[src/rtl/pipe_pkg.sv]
// Shared definitions for the elastic inter-stage buffers of the 16-bit five-stage core:
// occupancy states and the NOP control word used at each stage boundary.
package pipe_pkg;

    typedef enum logic [1:0] {
        EMPTY = 2'd0,
        ONE   = 2'd1,
        TWO   = 2'd2
    } pipe_state_t;

    // Control bus layout: {SendNOP, write_reg[2:0], RegSrc[1:0], MemWrt, RegWrt}
    localparam int REG_WRT_BIT   = 0;
    localparam int MEM_WRT_BIT   = 1;
    localparam int REG_SRC_LSB   = 2;
    localparam int WRITE_REG_LSB = 4;
    localparam int SEND_NOP_BIT  = 7;

    function automatic logic [7:0] make_ctrl(
        input logic       send_nop,
        input logic [2:0] write_reg,
        input logic [1:0] reg_src,
        input logic       mem_wrt,
        input logic       reg_wrt
    );
        return {send_nop, write_reg, reg_src, mem_wrt, reg_wrt};
    endfunction

    localparam logic [7:0] IF_ID_NOP_CTRL  = make_ctrl(1'b1, 3'd0, 2'd0, 1'b0, 1'b0);
    localparam logic [7:0] ID_EX_NOP_CTRL  = make_ctrl(1'b0, 3'd0, 2'd0, 1'b0, 1'b0);
    localparam logic [7:0] EX_MEM_NOP_CTRL = make_ctrl(1'b0, 3'd0, 2'd0, 1'b0, 1'b0);
    localparam logic [7:0] MEM_WB_NOP_CTRL = make_ctrl(1'b0, 3'd0, 2'd0, 1'b0, 1'b0);

endpackage

[src/rtl/dff.sv]
// Generic register cell with synchronous reset value and load enable.
module dff #(
    parameter int             W       = 1,
    parameter logic [W-1:0]   RST_VAL = '0
) (
    input  logic         clk,
    input  logic         rst,
    input  logic         en,
    input  logic [W-1:0] d,
    output logic [W-1:0] q
);

    // Register with reset priority over load
    always_ff @(posedge clk) begin
        if (rst) begin
            q <= RST_VAL;
        end else if (en) begin
            q <= d;
        end
    end

endmodule

[src/rtl/sat_counter.sv]
// Saturating up-counter with synchronous clear; clear wins over increment.
module sat_counter #(
    parameter int W = 16
) (
    input  logic         clk,
    input  logic         rst,
    input  logic         inc,
    input  logic         clr,
    output logic [W-1:0] cnt
);

    logic [W-1:0] cnt_r;

    // Count up until all-ones, then hold
    always_ff @(posedge clk) begin
        if (rst || clr) begin
            cnt_r <= {W{1'b0}};
        end else if (inc && (cnt_r != {W{1'b1}})) begin
            cnt_r <= cnt_r + {{(W-1){1'b0}}, 1'b1};
        end
    end

    assign cnt = cnt_r;

endmodule

[src/rtl/pipe_stage_buf.sv]
// Elastic pipeline stage: main register feeds the outputs, a skid register absorbs one
// transfer while downstream stalls so in_ready can be registered; flush turns entries into bubbles.
module pipe_stage_buf
    import pipe_pkg::*;
#(
    parameter int                PAYLOAD_W = 16,
    parameter int                CTRL_W    = 8,
    parameter logic [CTRL_W-1:0] NOP_CTRL  = '0,
    parameter int                CNT_W     = 16
) (
    input  logic                 clk,
    input  logic                 rst,
    input  logic                 in_valid,
    output logic                 in_ready,
    input  logic [PAYLOAD_W-1:0] in_payload,
    input  logic [CTRL_W-1:0]    in_ctrl,
    output logic                 out_valid,
    input  logic                 out_ready,
    output logic [PAYLOAD_W-1:0] out_payload,
    output logic [CTRL_W-1:0]    out_ctrl,
    input  logic                 flush,
    input  logic                 clr_cnt,
    output logic [CNT_W-1:0]     stall_cnt,
    output logic [CNT_W-1:0]     bubble_cnt
);

    pipe_state_t          state_r, state_nxt_s;
    logic                 in_ready_r, out_valid_r;
    logic                 accept_s, emit_s;
    logic                 main_from_in_s, main_from_skid_s, skid_load_s, going_empty_s;
    logic                 main_pay_en_s, main_ctrl_en_s;
    logic [PAYLOAD_W-1:0] main_pay_d_s, main_pay_r, skid_pay_r;
    logic [CTRL_W-1:0]    main_ctrl_d_s, main_ctrl_r, skid_ctrl_r;

    assign accept_s = in_valid & in_ready_r;
    assign emit_s   = out_valid_r & out_ready;

    // State register; handshake flags are registered from the next state
    always_ff @(posedge clk) begin
        if (rst) begin
            state_r     <= EMPTY;
            in_ready_r  <= 1'b1;
            out_valid_r <= 1'b0;
        end else begin
            state_r     <= state_nxt_s;
            in_ready_r  <= (state_nxt_s != TWO);
            out_valid_r <= (state_nxt_s != EMPTY);
        end
    end

    // Next-state logic; flush overrides every transfer
    always_comb begin
        state_nxt_s = state_r;
        if (flush) begin
            state_nxt_s = EMPTY;
        end else begin
            case (state_r)
                EMPTY: state_nxt_s = accept_s ? ONE : EMPTY;
                ONE: begin
                    if (accept_s && !emit_s) begin
                        state_nxt_s = TWO;
                    end else if (!accept_s && emit_s) begin
                        state_nxt_s = EMPTY;
                    end else begin
                        state_nxt_s = ONE;
                    end
                end
                TWO:     state_nxt_s = emit_s ? ONE : TWO;
                default: state_nxt_s = EMPTY;
            endcase
        end
    end

    // Datapath load controls; control word becomes NOP whenever the stage drains
    always_comb begin
        main_from_in_s   = !flush && accept_s &&
                           ((state_r == EMPTY) || ((state_r == ONE) && emit_s));
        main_from_skid_s = !flush && (state_r == TWO) && emit_s;
        skid_load_s      = !flush && (state_r == ONE) && accept_s && !emit_s;
        going_empty_s    = (state_nxt_s == EMPTY);
        main_pay_en_s    = main_from_in_s || main_from_skid_s;
        main_ctrl_en_s   = main_pay_en_s || going_empty_s;
        main_pay_d_s     = main_from_skid_s ? skid_pay_r : in_payload;
        if (going_empty_s) begin
            main_ctrl_d_s = NOP_CTRL;
        end else if (main_from_skid_s) begin
            main_ctrl_d_s = skid_ctrl_r;
        end else begin
            main_ctrl_d_s = in_ctrl;
        end
    end

    dff #(.W(PAYLOAD_W), .RST_VAL({PAYLOAD_W{1'b0}})) u_main_pay (
        .clk(clk), .rst(rst), .en(main_pay_en_s), .d(main_pay_d_s), .q(main_pay_r)
    );
    dff #(.W(CTRL_W), .RST_VAL(NOP_CTRL)) u_main_ctrl (
        .clk(clk), .rst(rst), .en(main_ctrl_en_s), .d(main_ctrl_d_s), .q(main_ctrl_r)
    );
    dff #(.W(PAYLOAD_W), .RST_VAL({PAYLOAD_W{1'b0}})) u_skid_pay (
        .clk(clk), .rst(rst), .en(skid_load_s), .d(in_payload), .q(skid_pay_r)
    );
    dff #(.W(CTRL_W), .RST_VAL({CTRL_W{1'b0}})) u_skid_ctrl (
        .clk(clk), .rst(rst), .en(skid_load_s), .d(in_ctrl), .q(skid_ctrl_r)
    );

    sat_counter #(.W(CNT_W)) u_stall_cnt (
        .clk(clk), .rst(rst), .inc(out_valid_r & ~out_ready), .clr(clr_cnt), .cnt(stall_cnt)
    );
    sat_counter #(.W(CNT_W)) u_bubble_cnt (
        .clk(clk), .rst(rst), .inc(~out_valid_r), .clr(clr_cnt), .cnt(bubble_cnt)
    );

    assign in_ready    = in_ready_r;
    assign out_valid   = out_valid_r;
    assign out_payload = main_pay_r;
    assign out_ctrl    = main_ctrl_r;

endmodule

[config.mk]
export PLATFORM = ihp-sg13g2
export DESIGN_NAME = pipe_stage_buf
export DESIGN_NICKNAME = d
export VERILOG_FILES = /design/src/rtl/pipe_pkg.sv /design/src/rtl/dff.sv /design/src/rtl/sat_counter.sv /design/src/rtl/pipe_stage_buf.sv
export SDC_FILE = /design/constraint.sdc
export NUM_CORES = 1
export LEC_CHECK = 0
export ABC_AREA = 1
export BUFFER_PORTS_ARGS = -buffer_cell sg13g2_buf_2
export CORE_MARGIN = 24
export CORE_UTILIZATION = 50
export DETAILED_ROUTE_END_ITERATION = 10
export PLACE_DENSITY = 0.77
export SLEW_MARGIN = 20
export SYNTH_ARGS = -nofsm -noshare
export SYNTH_HDL_FRONTEND = slang
export SYNTH_SLANG_ARGS = --single-unit
[constraint.sdc]
create_clock -name clk -period 1.4 [get_ports clk]
set_input_delay 0.21 -clock clk [delete_from_list [all_inputs] [get_ports clk]]
set_output_delay 0.21 -clock clk [all_outputs]
set_load 0.01 [all_outputs]
# --- Yosys cells after proc, flatten, opt, wreduce, memory -nomap -nowiden ---
# Index checks and enable logic that the tools add are counted.
word_totals:
  regBits: 84
  output_inout_bits: 58
  word_cells: 52
op_classes:
  addsub: 2
  eq_ne: 5
  mux: 9
  bitwise_logic: 5
  reduce_logical: 22
ops:
  columns: ["cell", "n"]
  rows:
  - ["$add 16x1->16 const B", 2]
  - ["$ne 16x16->1 const B", 2]
  - ["$mux 16", 1]
  - ["$mux 8", 2]
  - ["$logic_and 1x1->1", 12]
  - ["$mux 2", 3]
  - ["$pmux 2 s3", 1]
  - ["$logic_not 2->1", 2]
  - ["$logic_or 1x1->1", 4]
  - ["$and 1x1->1", 3]
  - ["$logic_not 1->1", 3]
  - ["$eq 2x1->1 const B", 1]
  - ["$eq 2x2->1 const B", 1]
  - ["$mux 1", 2]
  - ["$ne 2x2->1 const B", 1]
  - ["$not 1->1", 2]
  - ["$reduce_bool 2->1", 1]

# --- Logic depth before layout (Yosys ltp) ---
# Gate-level depths: netlist of run 1.
depth:
  word_depth: 9
  ltp_mapped: 12
  mapped_depth_nobuf: 11

# --- By module ---
# A second synthesis of run 1 with hierarchy kept.
hier_totals:
  cells_unflattened: 670
  area_unflattened_um2: 9629.0
modules_own_cells:
  columns: ["module", "n_inst", "cells_each", "area_per_inst_um2", "seq_area_each_um2"]
  rows:
  - ["dff (u_main_pay ...)", 2, 119, 1723.7, 783.8]
  - ["sat_counter", 2, 113, 1665.6, 783.8]
  - ["dff (u_main_ctrl ...)", 2, 60, 878.2, 391.9]
  - ["pipe_stage_buf", 1, 86, 1094.1, 196.0]

# --- Worst setup path after synthesis of run 1 ---
# Ideal clock, no wire load.
synth_path:
  path_kind: "reg2reg"
  start: "reg u_bubble_cnt.cnt_r[0] (netlist: u_bubble_cnt.cnt[0])"
  end: "reg u_bubble_cnt.cnt_r[0] (netlist: u_bubble_cnt.cnt[0])"
  setup_ns: 0.118
  arrival_ns: 1.361
  required_time_ns: 1.282
  setup_slack_ns: -0.079
  path_stages_with_launch: 13
  synth_period_minus_slack_ns: 1.479
  path_cell_list: "dfrbpq_1 > nand2_2 > nor3_2 > nand4_1 > nor3_2 > nand3_1 > nor3_2 > nand3_1 > buf_4 > buf_16 > nand3_1 > nand2_2 > nor2_2"
synth_between:
  elab_chain_len: 2
  elab_cells_between_ends: 3
synth_rtl:
  columns: ["element", "line_no", "text"]
  rows:
  - ["start, declared", "sat_counter.sv:12", "logic [W-1:0] cnt_r;"]
  - ["start signal, assigned", "sat_counter.sv:17", "cnt_r <= {W{1'b0}};"]
  - ["start signal, assigned", "sat_counter.sv:19", "cnt_r <= cnt_r + {{(W-1){1'b0}}, 1'b1};"]
  - ["branches (longest 2 deep; another with $add 16x1->16)", null, null]
# Several ways; the timed one is not identified.
# A chain may end at the register's enable or synchronous reset.

# --- Worst setup path in the final report of run 1 ---
layout_path:
  start: "reg u_bubble_cnt.cnt_r[1] (netlist: u_bubble_cnt.cnt[1])"
  end: "reg u_bubble_cnt.cnt_r[11] (netlist: u_bubble_cnt.cnt[11])"
# Same word-level chain as after synthesis.

==> summary.json, run 1 <==
{
  "synthesis": {
    "ys_seq_elements": 84,
    "synth_seq_area_share_pct": 55.3,
    "yosysWarningCount": 1,
    "synthDominantAreaCellType": "sg13g2_dfrbpq_1",
    "post_synth_instance_area_um2": 7440,
    "post_synth_inst_count": 484,
    "synth_area_per_cell_um2": 15.4,
    "ys_top_cells_by_area": "sg13g2_dfrbpq_1 (55%), sg13g2_o21ai_1 (8.8%), sg13g2_a21oi_1 (8.7%)",
    "synth_top_area_share_pct": 55.3,
    "synth.distinct_cells": 23
  },
  "worst_setup_path": {
    "critical_path.endpoint": "u_bubble_cnt.cnt[11]",
    "regToRegEndpoint": "u_bubble_cnt.cnt[11]",
    "cp_max_fo": 8,
    "crit-reg2reg-launch": "u_bubble_cnt.cnt[1]",
    "critical_path.startpoint": "u_bubble_cnt.cnt[1]",
    "arrival_ns": 1.81,
    "crit_type": "flip-flop to flip-flop",
    "crit_path_start_kind": "flip-flop",
    "crit_path_end_kind": "flip-flop",
    "worstRegToRegCells": 11,
    "cp.required_ns": 1.60,
    "timing.reg2reg.setup_slack_ns": -0.22
  },
  "floorplan": {
    "core_um2": 14300,
    "well_tap_count": 0,
    "die_width_um": 170,
    "num_rows": 31,
    "die-area_um2": 28900,
    "pin_count": 88,
    "initial_utilization_pct": 52.1,
    "die-height_um": 170
  },
  "layout": {
    "fin_nets": 784,
    "syn2layout_area_growth_pct": 38.0,
    "drive_gt1_share_pct": 23.0,
    "insertedDiodeCount": 0,
    "fillCellCount": 647
  },
  "status": {
    "status": "complete, but fails checks",
    "violations": "fanout limit, setup timing"
  },
  "sta": {
    "setup_viol_count_final": 28,
    "number_of_max_fanout_violations_in_the_final_report": 1,
    "worst_slew_pin_tran_ns": 0.289,
    "final_hold_viol_count": 0,
    "period_share_pct": 115,
    "setup-tns-final_ns": -3.43,
    "finalClockSkew_ns": 0.00552,
    "fmax_mhz": 619,
    "worst_hold_slack_ns": 0.0407,
    "timing.final.ws_setup_ns": -0.216,
    "slew_headroom_pct": 88.5,
    "grt_setup_unrepaired": "yes",
    "slew_viol_final": 0,
    "shortest_clock_period_the_worst_path_allows_after_layout_ns": 1.62
  },
  "clock_tree": {
    "clk_path_buf_depth": 2,
    "cts_sinks": 84,
    "insertion_delay_ns": 0.33,
    "cts-htree-levels": 4,
    "tritoncts": "built",
    "cts_root_buf": "sg13g2_buf_4",
    "path_clk_slew_ns": 0.04,
    "cts-buffers-inserted": 17
  },
  "placement": {
    "gp_routability_congestion": 0.511,
    "port-buffer-count": 87,
    "dp_slack_ns": -0.0696,
    "placed_wire_length_estimate_mm": 11.6
  },
  "route": {
    "metal4_wirelength_um": 822,
    "ant_nets": 0,
    "routed-via-count": 4087,
    "wl_metal2_mm": 9.51,
    "drtIter0Drc": 279,
    "via_per_inst": 5.35,
    "wire_per_inst_um": 22.3,
    "metal3_wirelength_mm": 6.69,
    "top_layer": "Metal4",
    "finalWirelength_mm": 17.0,
    "router_iterations_before_antenna_repair": 4,
    "drc": 0
  },
  "grt": {
    "grt_antenna_before_repair": 0,
    "wire_length_of_the_first_global_routing_pass_mm": 25.1,
    "gr-usage-all-layers_pct": 7.58,
    "pin_count_of_the_biggest_net_entering_global_routing": 17,
    "globalRoute.totalOverflow": 0,
    "first_global_vias": 3897
  },
  "min_path": {
    "hold_path_class": "input pin to flip-flop"
  },
  "power": {
    "power_leakage_nw": 316,
    "worst_ir_drop_vdd_mv": 9.70,
    "report.power.total_w": 0.00520,
    "power_density_over_cell_area_nw_per_um2": 507
  },
  "job": {
    "maxCapViolations": 0
  }
}
==> sequential cells by signal, indices dropped and copies added (netlist names) <==
signal / count
u_main_ctrl.q: 8
out_valid: 1
in_ready: 1
u_main_pay.q: 16
u_stall_cnt.cnt: 16
state_r: 2
u_skid_ctrl.q: 8
u_skid_pay.q: 16
u_bubble_cnt.cnt: 16
==> cell type report <==
class	instances	area, um2	share of cell area, %
repair buffers	193	1830	17.8
clock inverters	12	65.3	0.636
tie cells	84	610	5.94
clock buffers	17	392	3.82
multi-input cells	315	2920	28.4
inverters	59	330	3.22
flip-flops and latches	84	4120	40.1
==> critical path, cell delays in order (launching register included) <==
cell and delay (ns):
sg13g2_dfrbpq_2 0.19, sg13g2_nand2_2 0.07, sg13g2_nor3_2 0.09, sg13g2_nand4_1 0.17, sg13g2_nor3_2 0.15, sg13g2_nand3_1 0.15
sg13g2_nor3_2 0.12, sg13g2_nand3_1 0.14, sg13g2_buf_4 0.14, sg13g2_nand2_2 0.09, sg13g2_nand2_1 0.09, sg13g2_a21oi_1 0.08
==> layout by cell type, fill, tap and decap left out <==
master,n
sg13g2_dfrbpq_2,3
sg13g2_nand3_1,17
sg13g2_dfrbpq_1,81
sg13g2_a21oi_1,67
sg13g2_nand2b_1,3
sg13g2_nor2_2,9
sg13g2_buf_4,3
sg13g2_nor2b_2,2
sg13g2_buf_2,92
sg13g2_nor2b_1,2
sg13g2_xnor2_1,8
sg13g2_inv_2,2
sg13g2_inv_1,68
sg13g2_and2_2,1
sg13g2_and2_1,2
sg13g2_buf_16,1
sg13g2_nor2_1,20
sg13g2_nand4_1,3
sg13g2_nand2b_2,1
sg13g2_inv_4,1
sg13g2_buf_8,29
sg13g2_nor3_2,12
sg13g2_buf_1,85
sg13g2_o21ai_1,72
sg13g2_tiehi,84
sg13g2_nor3_1,3
sg13g2_a21oi_2,7
sg13g2_nand2_2,13
sg13g2_nand2_1,73
==> cell usage after synthesis, drive strengths merged <==
| cell type | n |
|---|---|
| a21oi | 74 |
| and2 | 3 |
| buf | 25 |
| dfrbpq | 84 |
| inv | 59 |
| nand2 | 86 |
| nand2b | 4 |
| nand3 | 17 |
| nand4 | 3 |
| nor2 | 29 |
| nor2b | 4 |
| nor3 | 15 |
| o21ai | 72 |
| tiehi | 1 |
| xnor2 | 8 |
==> per-layer routing <==
layer   GRT usage [%]  vias to the layer above
Metal1              -                     2119
Metal3           10.6                      141
Metal5              0                        -
Metal4          0.250                        0
Metal2           20.6                     1827
==> where the power goes <==
part | total [W] | internal, W | switching, W
clock | 0.00155 | 0.000887 | 0.000665
combinational | 0.000309 | 0.000126 | 0.000184
sequential | 0.00334 | 0.00332 | 0.0000204
==> how the worst min path moves through the flow <==
| stage | startpoint | to | slack [ns] | cells past startpoint |
|---|---|---|---|---|
| finish | rst | u_main_ctrl.q[1] | 0.04 | 2 |
| global route | rst | u_main_ctrl.q[3] | 0.01 | 2 |
| detailed placement | u_skid_pay.q[13] | u_skid_pay.q[13] | 0.28 | 2 |
| CTS | rst | u_main_ctrl.q[3] | 0.03 | 2 |
| global placement | u_skid_pay.q[8] | u_skid_pay.q[8] | 0.27 | 2 |
| floorplan | u_skid_pay.q[0] | u_skid_pay.q[0] | 0.27 | 2 |
==> cell families (layout without fill, tap and decap cells) <==
group | after synthesis | count (layout) | share of synthesized area [%]
buffers and inverters | 84 | 281 | 7.46
AOI/OAI and AO/OA | 146 | 146 | 18.0
and+or+nand+nor | 161 | 161 | 17.6
DFF | 84 | 84 | 55.3
other | 1 | 84 | 0.0975
xor gates and xnor gates | 8 | 8 | 1.56
==> stage by stage <==
stage          instances  utilization, %  instance area [um2]
2_1_floorplan        567               -                 8060
3_3_place_gp         694            64.3                 9180
3_5_place_dp         694            64.3                 9180
4_1_cts              762            69.5                 9930
5_1_grt              764            71.9                10300
6_report             764            71.9                10300
==> repair_timing <==
action	CTS	global route
pin swaps	6	19
gates resized for setup	3	53
setup buffers	39	7
hold buffers	0	0
endpoints found under the setup margin	23	32
(Power assumes the default switching activity.)
==> run 2, diff against run 1 <==
Settings changed: CORE_UTILIZATION 50 to 49, PLACE_DENSITY 0.77 to 0.73.
Clock period 1.4 ns to 1.8 ns, I/O delays scaled along.
==> run 2 against run 1 <==
  * Largest cell class unchanged
  * Clock-buffer cell count unchanged
  * Cell count shrank 7.5%
  * Clock power decreased by 25%
  * The run ends with fanout limit unresolved
==> summary.json, run 2 (same netlist as run 1, synthesis figures left out) <==
{
  "worst_setup_path": {
    "cp_max_fo": {"value": 6, "change": "-2"},
    "crit_path_end_kind": "flip-flop",
    "crit_path_start_kind": "flip-flop",
    "critical_path.slowest_cell": "sg13g2_dfrbpq_2",
    "crit_type": "flip-flop to flip-flop",
    "cp.required": {"value": 2.01, "unit": "ns", "change": "+0.41 ns"},
    "arrival": {"value": 1.88, "unit": "ns", "change": "+0.07 ns"},
    "cp_cell_sequence": "nand2_2 > nor3_2 > nand4_1 > nor3_2 > nand3_1 > buf_4 > nor3_2 > nand3_1 > buf_4 > buf_2 > nand3_1 > nand2_1 > nor2b_1",
    "critical_path.max_stage_delay": {"value": 0.21, "unit": "ns", "change": "+0.02 ns"}
  },
  "clock_tree": {
    "cts-htree-levels": {"value": 4, "change": "unchanged"},
    "cts-buffers-inserted": {"value": 17, "change": "unchanged"},
    "cts_sinks": {"value": 84, "change": "unchanged"},
    "cts_hold_repair.buffers": {"value": 0, "change": "unchanged"},
    "clk_path_buf_depth": {"value": 2, "change": "unchanged"},
    "tritoncts": "built",
    "cts_root_buf": "sg13g2_buf_4",
    "path_clk_slew": {"value": 0.04, "unit": "ns", "change": "about the same"},
    "insertion_delay": {"value": 0.33, "unit": "ns", "change": "about the same"}
  },
  "sta": {
    "worst_slew_pin_tran": {"value": 0.278, "unit": "ns", "change": "-0.0104 ns"},
    "shortest_clock_period_the_worst_path_allows_after_layout": {"value": 1.67, "unit": "ns", "change": "+0.0562 ns"},
    "number_of_max_fanout_violations_in_the_final_report": {"value": 1, "change": "unchanged"},
    "finalClockSkew": {"value": 0.00336, "unit": "ns", "change": "-0.00215 ns"},
    "slew_headroom": {"value": 88.9, "unit": "%", "change": "+0.41 points"},
    "setup_viol_count_final": {"value": 0, "change": "-100%"},
    "fmax": {"value": 598, "unit": "MHz", "change": "-3.4%"},
    "slew_viol_final": {"value": 0, "change": "unchanged"},
    "period_share": {"value": 92.9, "unit": "%", "change": "-23 points"},
    "timing.final.ws_setup": {"value": 0.128, "unit": "ns", "change": "+0.344 ns"},
    "final_hold_viol_count": {"value": 0, "change": "unchanged"}
  },
  "job": {
    "maxCapViolations": {"value": 0, "change": "unchanged"}
  },
  "placement": {
    "gp_routability_congestion": {"value": 0.502, "change": "-1.8%"},
    "port-buffer-count": {"value": 87, "change": "unchanged"},
    "placed_wire_length_estimate": {"value": 11.1, "unit": "mm", "change": "-4.5%"},
    "dp_slack": {"value": 0.0886, "unit": "ns", "change": "+0.158 ns"},
    "dpl-instance-area": {"value": 8890, "unit": "um2", "change": "-3.2%"}
  },
  "power": {
    "power_leakage": {"value": 352, "unit": "nW", "change": "+11%"},
    "worst_ir_drop_vdd": {"value": 5.47, "unit": "mV", "change": "-44%"},
    "power_density_over_cell_area": {"value": 420, "unit": "nW/um2", "change": "-17%"}
  },
  "route": {
    "via_per_inst": {"value": 5.13, "change": "-4.0%"},
    "drc": {"value": 0, "change": "unchanged"},
    "metal4_wirelength": {"value": 225, "unit": "um", "change": "-73%"},
    "ant_nets": {"value": 0, "change": "unchanged"},
    "metal3_wirelength": {"value": 6.18, "unit": "mm", "change": "-7.6%"},
    "drtIter0Drc": {"value": 199, "change": "-29%"},
    "wire_per_inst": {"value": 19.9, "unit": "um", "change": "-11%"},
    "router_iterations_before_antenna_repair": {"value": 4, "change": "unchanged"},
    "wl_metal2": {"value": 7.65, "unit": "mm", "change": "-20%"},
    "finalWirelength": {"value": 14.1, "unit": "mm", "change": "-17%"},
    "routed-via-count": {"value": 3630, "change": "-11%"}
  },
  "floorplan": {
    "die-height": {"value": 171, "unit": "um", "change": "+0.73%"},
    "core": {"value": 14400, "unit": "um2", "change": "+0.79%"},
    "pin_count": {"value": 88, "change": "unchanged"},
    "initial_utilization": {"value": 51.7, "unit": "%", "change": "-0.41 points"},
    "num_rows": {"value": 31, "change": "unchanged"},
    "die_width": {"value": 171, "unit": "um", "change": "+0.73%"},
    "well_tap_count": {"value": 0, "change": "unchanged"},
    "die-area": {"value": 29300, "unit": "um2", "change": "+1.5%"}
  },
  "layout": {
    "layout_commonest_cell": "sg13g2_buf_2",
    "drive_gt1_share": {"value": 18.4, "unit": "%", "change": "-4.6 points"},
    "insertedDiodeCount": {"value": 0, "change": "unchanged"},
    "layout_common_cells": "sg13g2_buf_2 (92), sg13g2_tiehi (84), sg13g2_nand2_1 (82), sg13g2_dfrbpq_1 (82), sg13g2_o21ai_1 (72)",
    "fin_nets": {"value": 727, "change": "-7.3%"},
    "syn2layout_area_growth_pct": 27.2,
    "fillCellCount": {"value": 752, "change": "+16%"},
    "final_cell_area": {"value": 9470, "unit": "um2", "change": "-7.8%"}
  },
  "min_path": {
    "hold_path_class": "input pin to flip-flop"
  },
  "grt": {
    "wire_length_of_the_first_global_routing_pass": {"value": 22.1, "unit": "mm", "change": "-12%"},
    "grt_antenna_before_repair": {"value": 0, "change": "unchanged"},
    "globalRoute.totalOverflow": {"value": 0, "change": "unchanged"},
    "pin_count_of_the_biggest_net_entering_global_routing": {"value": 17, "change": "unchanged"},
    "first_global_vias": {"value": 3627, "change": "-6.9%"},
    "gr-usage-all-layers": {"value": 6.55, "unit": "%", "change": "-1.0 points"}
  },
  "status": {
    "violations": "fanout limit",
    "status": "complete, but fails checks"
  }
}
-- run 2: layer usage --
metal	up-vias	global-route usage, %	part of all wire, %
Metal5	-	0	0.014
Metal4	2	0.0462	1.6
Metal3	60	10.6	44
Metal2	1571	16.1	54
Metal1	1997	-	-
-- run 2: worst max-delay path, delay by kind of cell (launching register included) --
family | cells | cell delay, ns
buffers and inverters | 3 | 0.31
DFF | 1 | 0.21
and+or+nand+nor | 10 | 1.03
-- run 2: where the power goes --
group | switching, W | internal (W)
Clock | 0.000483 | 0.000689
Sequential | 0.0000173 | 0.00258
Combinational | 0.000129 | 0.0000757
-- run 2: layout make-up --
cell class	count	area, um2	share of cell area, %
repair buffers	136	1180	12.5
clock buffers	17	392	4.14
clock inverters	12	65.3	0.690
tie cells	84	610	6.44
inverters	59	323	3.41
flip-flops and latches	84	4120	43.5
multi-input cells	315	2770	29.3
-- run 2: stage by stage --
stage	power [W]	instances	hold WS [ns]	TNS, ns	util [%]
after CTS	0.00401	696	0.0991	0	64.9
after detailed placement	0.00282	667	0.279	0	61.7
after global placement	0.00282	667	0.276	0	61.7
final	0.00398	707	0.114	0	65.8
after global routing	0.00412	707	0.0854	-0.0185	65.8
after floorplan	0.00274	567	0.266	0	-
-- run 2: timing repair --
item	CTS	global route
setup endpoints to repair	0	21
setup buffers	0	11
gates resized for setup	0	9
-- run 2: worst paths after layout --
check	to	slack, ns	start	cells past startpoint
hold / removal	u_main_ctrl.q[3]	0.11	rst	2
setup reg to reg	u_bubble_cnt.cnt[8]	0.13	u_bubble_cnt.cnt[1]	13
setup / recovery	u_bubble_cnt.cnt[8]	0.13	u_bubble_cnt.cnt[1]	13
hold reg to reg	u_skid_pay.q[13]	0.29	u_skid_pay.q[13]	2
==> run 3, diff against run 2 <==
Settings changed: BUFFER_PORTS_ARGS -buffer_cell sg13g2_buf_2 to -buffer_cell sg13g2_buf_4, SKIP_LAST_GASP set to 1.
==> run 3 against run 2 <==
  * Critical path depth down 1
  * Critical endpoint is now u_bubble_cnt.cnt[0]
  * Clock-buffer cell count unchanged
  * Clock skew increased by 0.00067 ns
  * The flow still finishes with violations (fanout limit)
  * Highest routed layer unchanged
  * Final area increased by 4.5%
  * Core utilization rose by 2.9 points
  * Total power up 1.0%
  * Largest cell class unchanged
  * Setup slack worse by 0.070 ns
  * Die area unchanged
  * Cell count decreased by 0.28%
  * Non-clock buffer count decreased by 2
  * Maximum frequency down 4.0%
  * Sequential share of layout area decreased by 1.9 points
==> summary.json, run 3 (same netlist as run 1, synthesis figures left out) <==
{
  "clock_tree": {
    "cts_root_buf": "sg13g2_buf_4",
    "insertion_delay": {"value": 0.33, "unit": "ns", "change": "about the same"},
    "cts-htree-levels": {"value": 4, "change": "unchanged"},
    "path_clk_slew": {"value": 0.04, "unit": "ns", "change": "about the same"},
    "cts-buffers-inserted": {"value": 17, "change": "unchanged"},
    "clk_path_buf_depth": {"value": 2, "change": "unchanged"},
    "cts_hold_repair.buffers": {"value": 0, "change": "unchanged"},
    "tritoncts": "built",
    "cts_sinks": {"value": 84, "change": "unchanged"}
  },
  "grt": {
    "grt_antenna_before_repair": {"value": 0, "change": "unchanged"},
    "globalRoute.totalOverflow": {"value": 0, "change": "unchanged"},
    "gr-usage-all-layers": {"value": 6.91, "unit": "%", "change": "+0.36 points"},
    "first_global_vias": {"value": 3697, "change": "+1.9%"},
    "wire_length_of_the_first_global_routing_pass": {"value": 23.1, "unit": "mm", "change": "+4.7%"},
    "pin_count_of_the_biggest_net_entering_global_routing": {"value": 17, "change": "unchanged"}
  },
  "sta": {
    "worst_slew_pin_tran": {"value": 0.257, "unit": "ns", "change": "-0.0214 ns"},
    "timing.final.ws_setup": {"value": 0.0582, "unit": "ns", "change": "-0.0699 ns"},
    "number_of_max_fanout_violations_in_the_final_report": {"value": 1, "change": "unchanged"},
    "fmax": {"value": 574, "unit": "MHz", "change": "-4.0%"},
    "finalClockSkew": {"value": 0.00403, "unit": "ns", "change": "+0.000670 ns"},
    "slew_viol_final": {"value": 0, "change": "unchanged"},
    "final_hold_viol_count": {"value": 0, "change": "unchanged"},
    "setup_viol_count_final": {"value": 0, "change": "unchanged"},
    "period_share": {"value": 96.8, "unit": "%", "change": "+3.9 points"},
    "shortest_clock_period_the_worst_path_allows_after_layout": {"value": 1.74, "unit": "ns", "change": "+0.0699 ns"},
    "slew_headroom": {"value": 89.8, "unit": "%", "change": "+0.85 points"},
    "worst_hold_slack": {"value": 0.0880, "unit": "ns", "change": "-0.0260 ns"},
    "grt_setup_unrepaired": "yes"
  },
  "worst_setup_path": {
    "cp_max_fo": {"value": 8, "change": "+2"},
    "crit_type": "flip-flop to flip-flop",
    "crit_path_end_kind": "flip-flop",
    "worstRegToRegCells": {"value": 12, "change": "-1"},
    "arrival": {"value": 1.95, "unit": "ns", "change": "+0.07 ns"},
    "cp.required": {"value": 2.01, "unit": "ns", "change": "about the same"},
    "timing.reg2reg.setup_slack": {"value": 0.06, "unit": "ns", "change": "-0.07 ns"},
    "crit_path_start_kind": "flip-flop"
  },
  "layout": {
    "drive_gt1_share": {"value": 17.3, "unit": "%", "change": "-1.1 points"},
    "layout_common_cells": "sg13g2_buf_4 (89), sg13g2_dfrbpq_1 (84), sg13g2_tiehi (84), sg13g2_nand2_1 (82), sg13g2_o21ai_1 (72)",
    "fillCellCount": {"value": 723, "change": "-3.9%"},
    "syn2layout_area_growth_pct": 32.9,
    "final_core_utilization": {"value": 68.7, "unit": "%", "change": "+2.9 points"},
    "layout_commonest_cell": "sg13g2_buf_4",
    "insertedDiodeCount": {"value": 0, "change": "unchanged"},
    "fin_nets": {"value": 725, "change": "-0.28%"}
  },
  "placement": {
    "gp_routability_congestion": {"value": 0.493, "change": "-1.8%"},
    "port-buffer-count": {"value": 87, "change": "unchanged"},
    "placed_wire_length_estimate": {"value": 11.5, "unit": "mm", "change": "+3.7%"},
    "dp_slack": {"value": 0.0236, "unit": "ns", "change": "-0.0650 ns"}
  },
  "route": {
    "wire_per_inst": {"value": 20.7, "unit": "um", "change": "+4.3%"},
    "ant_nets": {"value": 0, "change": "unchanged"},
    "drc": {"value": 0, "change": "unchanged"},
    "finalWirelength": {"value": 14.6, "unit": "mm", "change": "+4.0%"},
    "routed-via-count": {"value": 3698, "change": "+1.9%"},
    "via_per_inst": {"value": 5.25, "change": "+2.2%"},
    "metal3_wirelength": {"value": 6.28, "unit": "mm", "change": "+1.6%"},
    "router_iterations_before_antenna_repair": {"value": 5, "change": "+1"},
    "metal4_wirelength": {"value": 543, "unit": "um", "change": "+140%"},
    "wl_metal2": {"value": 7.78, "unit": "mm", "change": "+1.8%"},
    "drtIter0Drc": {"value": 212, "change": "+6.5%"}
  },
  "power": {
    "worst_ir_drop_vdd": {"value": 5.60, "unit": "mV", "change": "+2.4%"},
    "power_leakage": {"value": 337, "unit": "nW", "change": "-4.4%"},
    "power_density_over_cell_area": {"value": 406, "unit": "nW/um2", "change": "-3.3%"}
  },
  "status": {
    "violations": "fanout limit",
    "status": "complete, but fails checks"
  },
  "floorplan": {
    "die-height": {"value": 171, "unit": "um", "change": "unchanged"},
    "initial_utilization": {"value": 51.7, "unit": "%", "change": "unchanged"},
    "die_width": {"value": 171, "unit": "um", "change": "unchanged"},
    "core": {"value": 14400, "unit": "um2", "change": "unchanged"},
    "num_rows": {"value": 31, "change": "unchanged"},
    "pin_count": {"value": 88, "change": "unchanged"},
    "die-area": {"value": 29300, "unit": "um2", "change": "unchanged"},
    "well_tap_count": {"value": 0, "change": "unchanged"}
  },
  "min_path": {
    "timing.hold.worst_path_depth": {"value": 2, "change": "unchanged"},
    "hold_path_class": "input pin to flip-flop"
  },
  "job": {
    "maxCapViolations": {"value": 0, "change": "unchanged"}
  }
}
run 3: path summary, 6_finish.rpt:
kind                              end           startpoint
setup / recovery  u_bubble_cnt.cnt[0]  u_bubble_cnt.cnt[1]
hold / removal       u_main_ctrl.q[1]                  rst
setup reg to reg  u_bubble_cnt.cnt[0]  u_bubble_cnt.cnt[1]
hold reg to reg      u_skid_pay.q[13]     u_skid_pay.q[13]
run 3: stage by stage:
| step | instance area, um2 | setup TNS (ns) | instances | total power [W] |
|---|---|---|---|---|
| floorplan | 8050 | 0 | 567 | 0.00274 |
| global placement | 9390 | 0 | 672 | 0.00285 |
| detailed placement | 9390 | 0 | 672 | 0.00286 |
| CTS | 9850 | 0 | 702 | 0.00405 |
| global route | 9890 | -0.842 | 705 | 0.00416 |
| finish | 9890 | 0 | 705 | 0.00402 |
run 3: power breakdown:
| part | internal (W) | switching [W] |
|---|---|---|
| Sequential | 0.00258 | 0.0000200 |
| Combinational | 0.000102 | 0.000128 |
| Clock | 0.000689 | 0.000498 |
| Total | 0.00337 | 0.000645 |
run 3: final cells by class:
class | instances | area, um2 | share of cell area, %
tie cells | 84 | 610 | 6.16
repair buffers | 134 | 1610 | 16.3
inverters | 59 | 323 | 3.26
flip-flops and latches | 84 | 4120 | 41.6
multi-input cells | 315 | 2770 | 28.0
clock inverters | 12 | 65.3 | 0.660
clock buffers | 17 | 392 | 3.96
run 3: what timing repair did:
| item | 4_1_cts | 5_1_grt |
|---|---|---|
| gates resized for setup | 0 | 4 |
| pin swaps | 1 | 3 |
| setup endpoints to repair | 2 | 20 |
| setup buffers | 1 | 3 |
run 3: critical path: stages, from the launching register on:
cell and delay [ns]:
sg13g2_dfrbpq_1 0.24, sg13g2_nand2_2 0.10, sg13g2_nor3_2 0.11, sg13g2_nand4_1 0.22, sg13g2_nor3_2 0.17, sg13g2_nand3_1 0.16
sg13g2_nor3_2 0.13, sg13g2_nand3_1 0.12, sg13g2_buf_4 0.13, sg13g2_buf_1 0.09, sg13g2_nand3_1 0.05, sg13g2_nand2_2 0.05
sg13g2_nor2_2 0.04
run 3: routing by layer:
layer	vias to the layer above	part of all wire, %	track usage (%)
Metal4	4	3.7	0
Metal5	-	0.082	0
Metal2	1574	53	17.9
Metal3	119	43	10.6
Metal1	2001	-	-
